File: src/rtl/pic_pkg.sv
// +-----------------------------------------------------------------+
// | pic_pkg: sequencer state encoding and ICW/OCW bit positions.     |
// | Revision: 1.0                                                    |
// +-----------------------------------------------------------------+
`timescale 1ns/1ps
`default_nettype none
package pic_pkg;

  typedef enum logic [2:0] {
    ST_UNINIT    = 3'd0,
    ST_WAIT_ICW2 = 3'd1,
    ST_WAIT_ICW3 = 3'd2,
    ST_WAIT_ICW4 = 3'd3,
    ST_READY     = 3'd4
  } seq_state_e;

  localparam int ICW1_IC4  = 0;
  localparam int ICW1_SNGL = 1;
  localparam int ICW1_ADI  = 2;
  localparam int ICW1_LTIM = 3;

  localparam int ICW2_VB_MSB = 7;
  localparam int ICW2_VB_LSB = 3;

  localparam int ICW4_UPM  = 0;
  localparam int ICW4_AEOI = 1;
  localparam int ICW4_MS   = 2;
  localparam int ICW4_BUF  = 3;
  localparam int ICW4_SFNM = 4;

  localparam int OCW3_RIS  = 0;
  localparam int OCW3_RR   = 1;
  localparam int OCW3_P    = 2;
  localparam int OCW3_SMM  = 5;
  localparam int OCW3_ESMM = 6;

  // Strobe index order used for the synchronizer bank.
  localparam int STB_ICW1   = 0;
  localparam int STB_ICW2_4 = 1;
  localparam int STB_OCW1   = 2;
  localparam int STB_OCW2   = 3;
  localparam int STB_OCW3   = 4;
  localparam int NUM_STB    = 5;

endpackage
`default_nettype wire

File: src/rtl/strobe_sync.sv
// +-----------------------------------------------------------------+
// | strobe_sync: multi-flop synchronizer plus rising-edge detector.  |
// | Revision: 1.0                                                    |
// +-----------------------------------------------------------------+
`timescale 1ns/1ps
`default_nettype none
module strobe_sync #(
  parameter int SYNC_STAGES = 2
) (
  input  logic clk,
  input  logic rst_n,
  input  logic strobe_i,
  output logic rise_o
);

  logic [SYNC_STAGES-1:0] sync_q, sync_d;
  logic                   prev_q, prev_d;

  always_comb begin
    sync_d    = sync_q;
    sync_d[0] = strobe_i;
    for (int i = 1; i < SYNC_STAGES; i++) begin
      sync_d[i] = sync_q[i-1];
    end
    prev_d = sync_q[SYNC_STAGES-1];
  end

  always_ff @(posedge clk or negedge rst_n) begin
    if (!rst_n) begin
      sync_q <= '0;
      prev_q <= 1'b0;
    end else begin
      sync_q <= sync_d;
      prev_q <= prev_d;
    end
  end

  // Valid in the cycle before the consuming edge, so the action lands on edge SYNC_STAGES+1.
  assign rise_o = sync_q[SYNC_STAGES-1] & ~prev_q;

endmodule
`default_nettype wire

File: src/rtl/init_sequencer.sv
// +-----------------------------------------------------------------+
// | init_sequencer: ICW1..4 initialization FSM and OCW1..3 handling. |
// | Revision: 1.0                                                    |
// +-----------------------------------------------------------------+
`timescale 1ns/1ps
`default_nettype none
module init_sequencer
  import pic_pkg::*;
#(
  parameter int SYNC_STAGES = 2
) (
  input  logic       clk,
  input  logic       rst_n,
  input  logic       write_ICW_1,
  input  logic       write_ICW2_4,
  input  logic       write_OCW1,
  input  logic       write_OCW2,
  input  logic       write_OCW3,
  input  logic [7:0] internal_bus,
  output logic [2:0] seq_state,
  output logic       init_done,
  output logic       ltim,
  output logic       adi,
  output logic       sngl,
  output logic       ic4,
  output logic [4:0] vector_base,
  output logic [7:0] cascade_cfg,
  output logic       upm,
  output logic       aeoi,
  output logic       ms,
  output logic       buf_mode,
  output logic       sfnm,
  output logic [7:0] imr,
  output logic [7:0] ocw2_cmd,
  output logic       ocw2_pulse,
  output logic       read_isr,
  output logic       special_mask,
  output logic       poll_pulse
);

  logic [NUM_STB-1:0] w_stb, w_ev;

  assign w_stb = {write_OCW3, write_OCW2, write_OCW1, write_ICW2_4, write_ICW_1};

  for (genvar g = 0; g < NUM_STB; g++) begin : g_sync
    strobe_sync #(.SYNC_STAGES(SYNC_STAGES)) u_sync (
      .clk     (clk),
      .rst_n   (rst_n),
      .strobe_i(w_stb[g]),
      .rise_o  (w_ev[g])
    );
  end

  seq_state_e state_q, state_d;
  logic       init_done_q, init_done_d;
  logic [3:0] icw1_q, icw1_d;            // {ltim, adi, sngl, ic4}
  logic [4:0] vector_base_q, vector_base_d;
  logic [7:0] cascade_cfg_q, cascade_cfg_d;
  logic [4:0] icw4_q, icw4_d;            // {sfnm, buf_mode, ms, aeoi, upm}
  logic [7:0] imr_q, imr_d;
  logic [7:0] ocw2_cmd_q, ocw2_cmd_d;
  logic       ocw2_pulse_q, ocw2_pulse_d;
  logic       read_isr_q, read_isr_d;
  logic       special_mask_q, special_mask_d;
  logic       poll_pulse_q, poll_pulse_d;

  always_comb begin
    state_d        = state_q;
    icw1_d         = icw1_q;
    vector_base_d  = vector_base_q;
    cascade_cfg_d  = cascade_cfg_q;
    icw4_d         = icw4_q;
    imr_d          = imr_q;
    ocw2_cmd_d     = ocw2_cmd_q;
    ocw2_pulse_d   = 1'b0;
    read_isr_d     = read_isr_q;
    special_mask_d = special_mask_q;
    poll_pulse_d   = 1'b0;

    if (w_ev[STB_ICW1]) begin
      // ICW1 restarts initialization from any state and overrides every other event.
      icw1_d         = internal_bus[3:0];
      imr_d          = 8'h00;
      icw4_d         = 5'b0;
      special_mask_d = 1'b0;
      read_isr_d     = 1'b0;
      state_d        = ST_WAIT_ICW2;
    end else begin
      case (state_q)
        ST_WAIT_ICW2: if (w_ev[STB_ICW2_4]) begin
          vector_base_d = internal_bus[ICW2_VB_MSB:ICW2_VB_LSB];
          if (!icw1_q[ICW1_SNGL])   state_d = ST_WAIT_ICW3;
          else if (icw1_q[ICW1_IC4]) state_d = ST_WAIT_ICW4;
          else                      state_d = ST_READY;
        end
        ST_WAIT_ICW3: if (w_ev[STB_ICW2_4]) begin
          cascade_cfg_d = internal_bus;
          state_d       = icw1_q[ICW1_IC4] ? ST_WAIT_ICW4 : ST_READY;
        end
        ST_WAIT_ICW4: if (w_ev[STB_ICW2_4]) begin
          icw4_d  = internal_bus[4:0];
          state_d = ST_READY;
        end
        ST_READY: begin
          if (w_ev[STB_OCW1]) imr_d = internal_bus;
          if (w_ev[STB_OCW2]) begin
            ocw2_cmd_d   = internal_bus;
            ocw2_pulse_d = 1'b1;
          end
          if (w_ev[STB_OCW3]) begin
            if (internal_bus[OCW3_RR])   read_isr_d     = internal_bus[OCW3_RIS];
            if (internal_bus[OCW3_ESMM]) special_mask_d = internal_bus[OCW3_SMM];
            poll_pulse_d = internal_bus[OCW3_P];
          end
        end
        ST_UNINIT: ;
        default:   state_d = ST_UNINIT;
      endcase
    end

    init_done_d = (state_d == ST_READY);
  end

  always_ff @(posedge clk or negedge rst_n) begin
    if (!rst_n) begin
      state_q        <= ST_UNINIT;
      init_done_q    <= 1'b0;
      icw1_q         <= '0;
      vector_base_q  <= '0;
      cascade_cfg_q  <= '0;
      icw4_q         <= '0;
      imr_q          <= '0;
      ocw2_cmd_q     <= '0;
      ocw2_pulse_q   <= 1'b0;
      read_isr_q     <= 1'b0;
      special_mask_q <= 1'b0;
      poll_pulse_q   <= 1'b0;
    end else begin
      state_q        <= state_d;
      init_done_q    <= init_done_d;
      icw1_q         <= icw1_d;
      vector_base_q  <= vector_base_d;
      cascade_cfg_q  <= cascade_cfg_d;
      icw4_q         <= icw4_d;
      imr_q          <= imr_d;
      ocw2_cmd_q     <= ocw2_cmd_d;
      ocw2_pulse_q   <= ocw2_pulse_d;
      read_isr_q     <= read_isr_d;
      special_mask_q <= special_mask_d;
      poll_pulse_q   <= poll_pulse_d;
    end
  end

  assign seq_state    = state_q;
  assign init_done    = init_done_q;
  assign ltim         = icw1_q[ICW1_LTIM];
  assign adi          = icw1_q[ICW1_ADI];
  assign sngl         = icw1_q[ICW1_SNGL];
  assign ic4          = icw1_q[ICW1_IC4];
  assign vector_base  = vector_base_q;
  assign cascade_cfg  = cascade_cfg_q;
  assign upm          = icw4_q[ICW4_UPM];
  assign aeoi         = icw4_q[ICW4_AEOI];
  assign ms           = icw4_q[ICW4_MS];
  assign buf_mode     = icw4_q[ICW4_BUF];
  assign sfnm         = icw4_q[ICW4_SFNM];
  assign imr          = imr_q;
  assign ocw2_cmd     = ocw2_cmd_q;
  assign ocw2_pulse   = ocw2_pulse_q;
  assign read_isr     = read_isr_q;
  assign special_mask = special_mask_q;
  assign poll_pulse   = poll_pulse_q;

endmodule
`default_nettype wire

File: config.mk
export PLATFORM = asap7
export DESIGN_NAME = init_sequencer
export DESIGN_NICKNAME = d
export VERILOG_FILES = /design/src/rtl/pic_pkg.sv /design/src/rtl/strobe_sync.sv /design/src/rtl/init_sequencer.sv
export SDC_FILE = /design/constraint.sdc
export NUM_CORES = 1
export LEC_CHECK = 0
export ABC_AREA = 1
export ABC_CLOCK_PERIOD_IN_PS = 300
export BUFFER_PORTS_ARGS = -buffer_cell BUFx2_ASAP7_75t_R
export CAP_MARGIN = 20
export CORE_MARGIN = 1.2
export CORE_UTILIZATION = 45
export CORNER = BC
export DETAILED_ROUTE_END_ITERATION = 8
export GPL_TIMING_DRIVEN = 0
export PLACE_DENSITY = 0.68
export SYNTH_ARGS = -nofsm -noshare
export SYNTH_HDL_FRONTEND = slang
export SYNTH_HIERARCHICAL = 1
export SYNTH_MINIMUM_KEEP_SIZE = 0
export SYNTH_SLANG_ARGS = --single-unit
File: constraint.sdc
# times in ps, capacitances in fF
create_clock -name clk -period 300 [get_ports clk]
set_clock_uncertainty 10 [all_clocks]
set_input_delay 60 -clock clk [delete_from_list [all_inputs] [get_ports clk]]
set_output_delay 60 -clock clk [all_outputs]
set_load 1 [all_outputs]
* Word-level counts from Yosys, hierarchy flattened
Index checks and enable logic that the tools add are counted.
** Storage, ports and cells
- Flip-flop bits (word level) :: 61
- Input port bits :: 15
- Output and inout bits :: 46
- Word-level logic and storage cells :: 81
** Cells by class
- Equality and inequality tests :: 5
- Muxes and demuxes :: 27
- Bitwise logic cells :: 11
- Reductions and logical operators :: 16
** Operators with widths (number)
- 8-bit two-way mux :: 3
- 3-bit two-way mux :: 6
- 5-bit two-way mux :: 3
- 3-bit AND reduction :: 5
- 1-bit two-way mux :: 14
- 2-bit nonzero test :: 7
- 3-bit case mux with 4 select lines :: 1
- 3-bit by 2-bit equality test with 1-bit output (second input constant) :: 2
- 3-bit equality test (second input constant) :: 2
- 1-bit NOT :: 6
- 1-bit AND :: 5
- 2-bit AND reduction :: 2
- 3-bit by 1-bit equality test with 1-bit output (second input constant) :: 1
- 3-bit zero test :: 1
- 2-bit OR reduction :: 1

* Depth between registers and ports, before layout
- Word-level depth :: 6
- Gate-level depth with buffers :: 8
- Gate-level depth less buffers :: 7

* Cells and area by module
Netlist, hierarchy kept.
** Modules (own cells, without submodules)
- init_sequencer :: instances 1, cells an instance 261, area an instance 35.838 sq um, seq. area each 17.059 sq um
- strobe_sync :: instances 5, cells an instance 8, area an instance 1.487 sq um, seq. area each 1.137 sq um

* Least setup slack after synthesis
No wires, ideal clock.
- Path kind :: flip-flop to flip-flop
- Start point :: register g_sync[0].u_sync.sync_q[1]
- End point :: register cascade_cfg_q[0], in the netlist cascade_cfg[0]
- Setup time :: 14.8 ps
- Data arrival time :: 157.9 ps
- Required time :: 275.2 ps
- Slack :: 117.3 ps
- Stages on the path, launching flop included :: 8
- Buffers on the path :: 2
- Clock period less this slack :: 182.7 ps
- Cells stage by stage :: DFFASRHQNx1 > NOR2x2 > BUFx4f > NOR2x1 > INVx1 > BUFx3 > OA21x2 > NOR2x1
** Between the ends
- Cells in the longest elaborated chain, start to end :: 3
** RTL lines
- start: declaration :: RTL line strobe_sync.sv:16 : logic [SYNC_STAGES-1:0] sync_q, sync_d;
- start signal: assignment :: RTL line strobe_sync.sv:33 : sync_q <= sync_d;
- 1-bit AND :: RTL line strobe_sync.sv:39 : assign rise_o = sync_q[SYNC_STAGES-1] & ~prev_q;
- via w_ev[0] :: RTL line init_sequencer.sv:41 : logic [NUM_STB-1:0] w_stb, w_ev;
- 1-bit NOT (no line)
- 3-bit AND reduction (no line)
- end signal: assignment :: RTL line init_sequencer.sv:143 : cascade_cfg_q <= cascade_cfg_d;
- end: declaration :: RTL line init_sequencer.sv:58 : logic [7:0] cascade_cfg_q, cascade_cfg_d;
The timed path passes the listed nets, and every way through them passes these cells.
A chain may end at the register's enable or synchronous reset.

==> impl_metrics.env <==
export IMPL_rows=35
export IMPL_maxCapViolCount=0
export IMPL_place_gp_congestion=0.535
export IMPL_wl_m4_um=76
export IMPL_tightest_slew_ps=193
export IMPL_path_cells="BUFx6f > INVx6 > BUFx2 > BUFx2"
export IMPL_grt_pass1_wl_um=1230
export IMPL_synth_avg_cell_area_um2=0.144
export IMPL_post_cts_resize_count=0
export IMPL_syn_cell_area_um2=43.3
export IMPL_crit_path_top_delay_cell="DFFASRHQNx1"
export IMPL_critPathMaxStageDelay_ps=46
export IMPL_final_min_clock_period_ps=213
export IMPL_io_buffers=60
export IMPL_drive_gt1_share_pct=33.6
export IMPL_grt_pass1_vias=2698
export IMPL_rsz0062_at_grt="false"
export IMPL_p_int_uw=686
export IMPL_dp_hpwl_um=586
export IMPL_nets=446
export IMPL_drv_slew=0
export IMPL_drtPass1Iterations=4
export IMPL_initial_core_util_pct=47.1
export IMPL_setup_viol_count_final=0
export IMPL_cts_buffers=9
export IMPL_cts_sinks=60
export IMPL_antenna_left=0
export IMPL_htreeDepth=3
export IMPL_clk_latency_ps=45
export IMPL_critPathBufInv=4
export IMPL_setup_tns_ps=0
export IMPL_crit_type="reg -> out"
export IMPL_core_area_um2=91.9
export IMPL_wire_per_inst_um=1.50
export IMPL_track_usage_pct=6.45
export IMPL_period_share_pct=71.0
export IMPL_num_io_pins=61
export IMPL_overflow=0
export IMPL_p_per_area_nw_per_um2=19400
export IMPL_post_cts_setup_buffers=0
export IMPL_yosys_register_bits=60
export IMPL_p_switching_uw=366
export IMPL_synth_cell_types=25
export IMPL_drc_errors=0
export IMPL_drt_m2_wl_um=279
export IMPL_cts_tree="done"
export IMPL_endpoint_kind="output port"
export IMPL_die_w_um=12.2
export IMPL_dieArea_um2=149
export IMPL_status="completed"
export IMPL_path_clk_slew_ps=23
export IMPL_seqPwrFrac_pct=39.0
export IMPL_comb_power_share_pct=38.4
export IMPL_yosys_warnings=37
export IMPL_drt_iter0_drc=38
export IMPL_routed_via_density=5.44
export IMPL_cp_start_kind="flip-flop"
export IMPL_num_antenna_cells=0
export IMPL_finalPower_mw=1.05
export IMPL_cp_arrival_ps=143
export IMPL_crit_top_cell="BUFx2"
export IMPL_yosysSeqAreaShare_pct=52.6
export IMPL_clkPwrFrac_pct=22.6
export IMPL_critPathMaxFanout=5
export IMPL_fmax_mhz=4700
export IMPL_clockBufferDepth=2
export IMPL_root_buffer="BUFx2"
export IMPL_critPathTopFamily="buffers and inverters"
export IMPL_worstPathRequired_ps=230
export IMPL_grt_max_degree=61
export IMPL_synthCells=301
export IMPL_hold_viol=0
export IMPL_syn2layout_area_growth_pct=25.0
export IMPL_irDropWorstVdd_v=0.00499
export IMPL_leakage_nw=26.5
export IMPL_m3_length_um=368
export IMPL_max_slew_margin_pct=39.5
export IMPL_vias=2745
export IMPL_netSwitchingFraction_pct=34.8
export IMPL_drt_wl_total_um=760
export IMPL_chipHeight_um=12.2
export IMPL_hold_class="in -> reg"
## cells in the mapped netlist, drive strengths merged
master      n  area, um^2
NAND3       3       0.481
AND2        4       0.467
AO21       15        1.31
AOI21       6       0.700
AND3       19        1.66
DFFASRHQN  60        22.7
NAND2      35        3.99
TIEHI       6       0.262
OA21       13        1.33
BUF        12        1.31
INV        76        3.63
AOI22       3       0.437
NOR2       36        3.44
AND4        1       0.102
OAI21      12        1.40
## registers in the layout, summed over array words and instances, names as in the netlist
| name | cells |
|---|---|
| seq_state | 2 |
| icw1_q | 4 |
| icw4_q | 5 |
| vector_base | 5 |
| read_isr | 1 |
| ocw2_cmd | 8 |
| g_sync.u_sync/sync_q | 10 |
| imr | 8 |
| init_done | 1 |
| ocw2_pulse | 1 |
| poll_pulse | 1 |
| g_sync.u_sync/prev_q | 5 |
| cascade_cfg | 8 |
| special_mask | 1 |
## final timing paths
| kind | from | to | slack (ps) | depth (start not counted) |
|---|---|---|---|---|
| setup reg to reg | g_sync[0].u_sync/sync_q[1] | cascade_cfg[0] | 100 | 7 |
| hold / removal | write_OCW3 | g_sync[4].u_sync/sync_q[0] | 13 | 2 |
| hold reg to reg | g_sync[2].u_sync/sync_q[0] | g_sync[2].u_sync/sync_q[1] | 20 | 1 |
| max in group asynchronous | rst_n | g_sync[2].u_sync/prev_q | 199 | 1 |
| min in group asynchronous | rst_n | icw4_q[1] | 44 | 1 |
| setup / recovery | init_done | seq_state[2] | 87 | 4 |
## cell families after synthesis
| group | after synthesis | share of synthesized area (%) |
|---|---|---|
| DFF | 60 | 52.6 |
| other | 6 | 0.606 |
| AOI/OAI and AO/OA | 49 | 12.0 |
| buffers and inverters | 88 | 11.4 |
| and+or+nand+nor | 98 | 23.5 |
## per-stage QoR
| step | worst slack [ps] | cell area, um^2 | utilization [%] | hold WS, ps | instances |
|---|---|---|---|---|---|
| floorplan | 117 | 45.6 | - | 20.8 | 355 |
| global placement | 107 | 52.1 | 56.7 | 20.9 | 485 |
| detailed placement | 107 | 52.1 | 56.7 | 21.2 | 485 |
| CTS | 86.8 | 53.7 | 58.5 | 0.269 | 500 |
| global route | 82.3 | 54.1 | 58.9 | 10.0 | 505 |
| finish | 87.1 | 54.1 | 58.9 | 13.1 | 505 |
## power by group through the flow
stage	logic [mW]	clock network (mW)	registers, mW
2_1_floorplan	0.293	0	0.412
3_3_place_gp	0.404	0	0.419
3_5_place_dp	0.407	0	0.420
4_1_cts	0.408	0.238	0.411
5_1_grt	0.428	0.247	0.415
6_report	0.404	0.237	0.410
## per-layer routing
| metal | track usage, % | share of wire (%) |
|---|---|---|
| M2 | 13.4 | 37 |
| M3 | 12.7 | 48 |
| M4 | 2.77 | 10 |
| M5 | 2.85 | 4.7 |
| M6 | 0 | 0 |
| M7 | 0 | 0 |
## layout by cell type (no fill, tap or decap), types with 6 or more instances in the layout
cell / instances
INVx1: 60
OA21x2: 13
TIEHIx1: 60
INVx2: 14
BUFx2: 78
NOR2x1: 31
DFFASRHQNx1: 60
AOI21x1: 6
AO21x1: 15
NAND2x2: 16
OAI21x1: 12
NAND2x1: 19
AND3x1: 19
## cell type report
type,instances,area [um^2]
timing repair buffer,65,4.74
sequential,60,22.7
tap,70,2.04
clock inverter,2,0.160
fill,530,37.7
inverter,76,3.63
multi-input combinational,147,15.3
tie,60,2.62
clock buffer,13,1.53
buffer,12,1.31
## repair_timing
| item | 4_1_cts | 5_1_grt |
|---|---|---|
| hold buffers | 0 | 5 |
| hold endpoints to repair | 0 | 5 |
| setup endpoints to repair | 0 | 0 |
(Power assumes the default switching activity.)
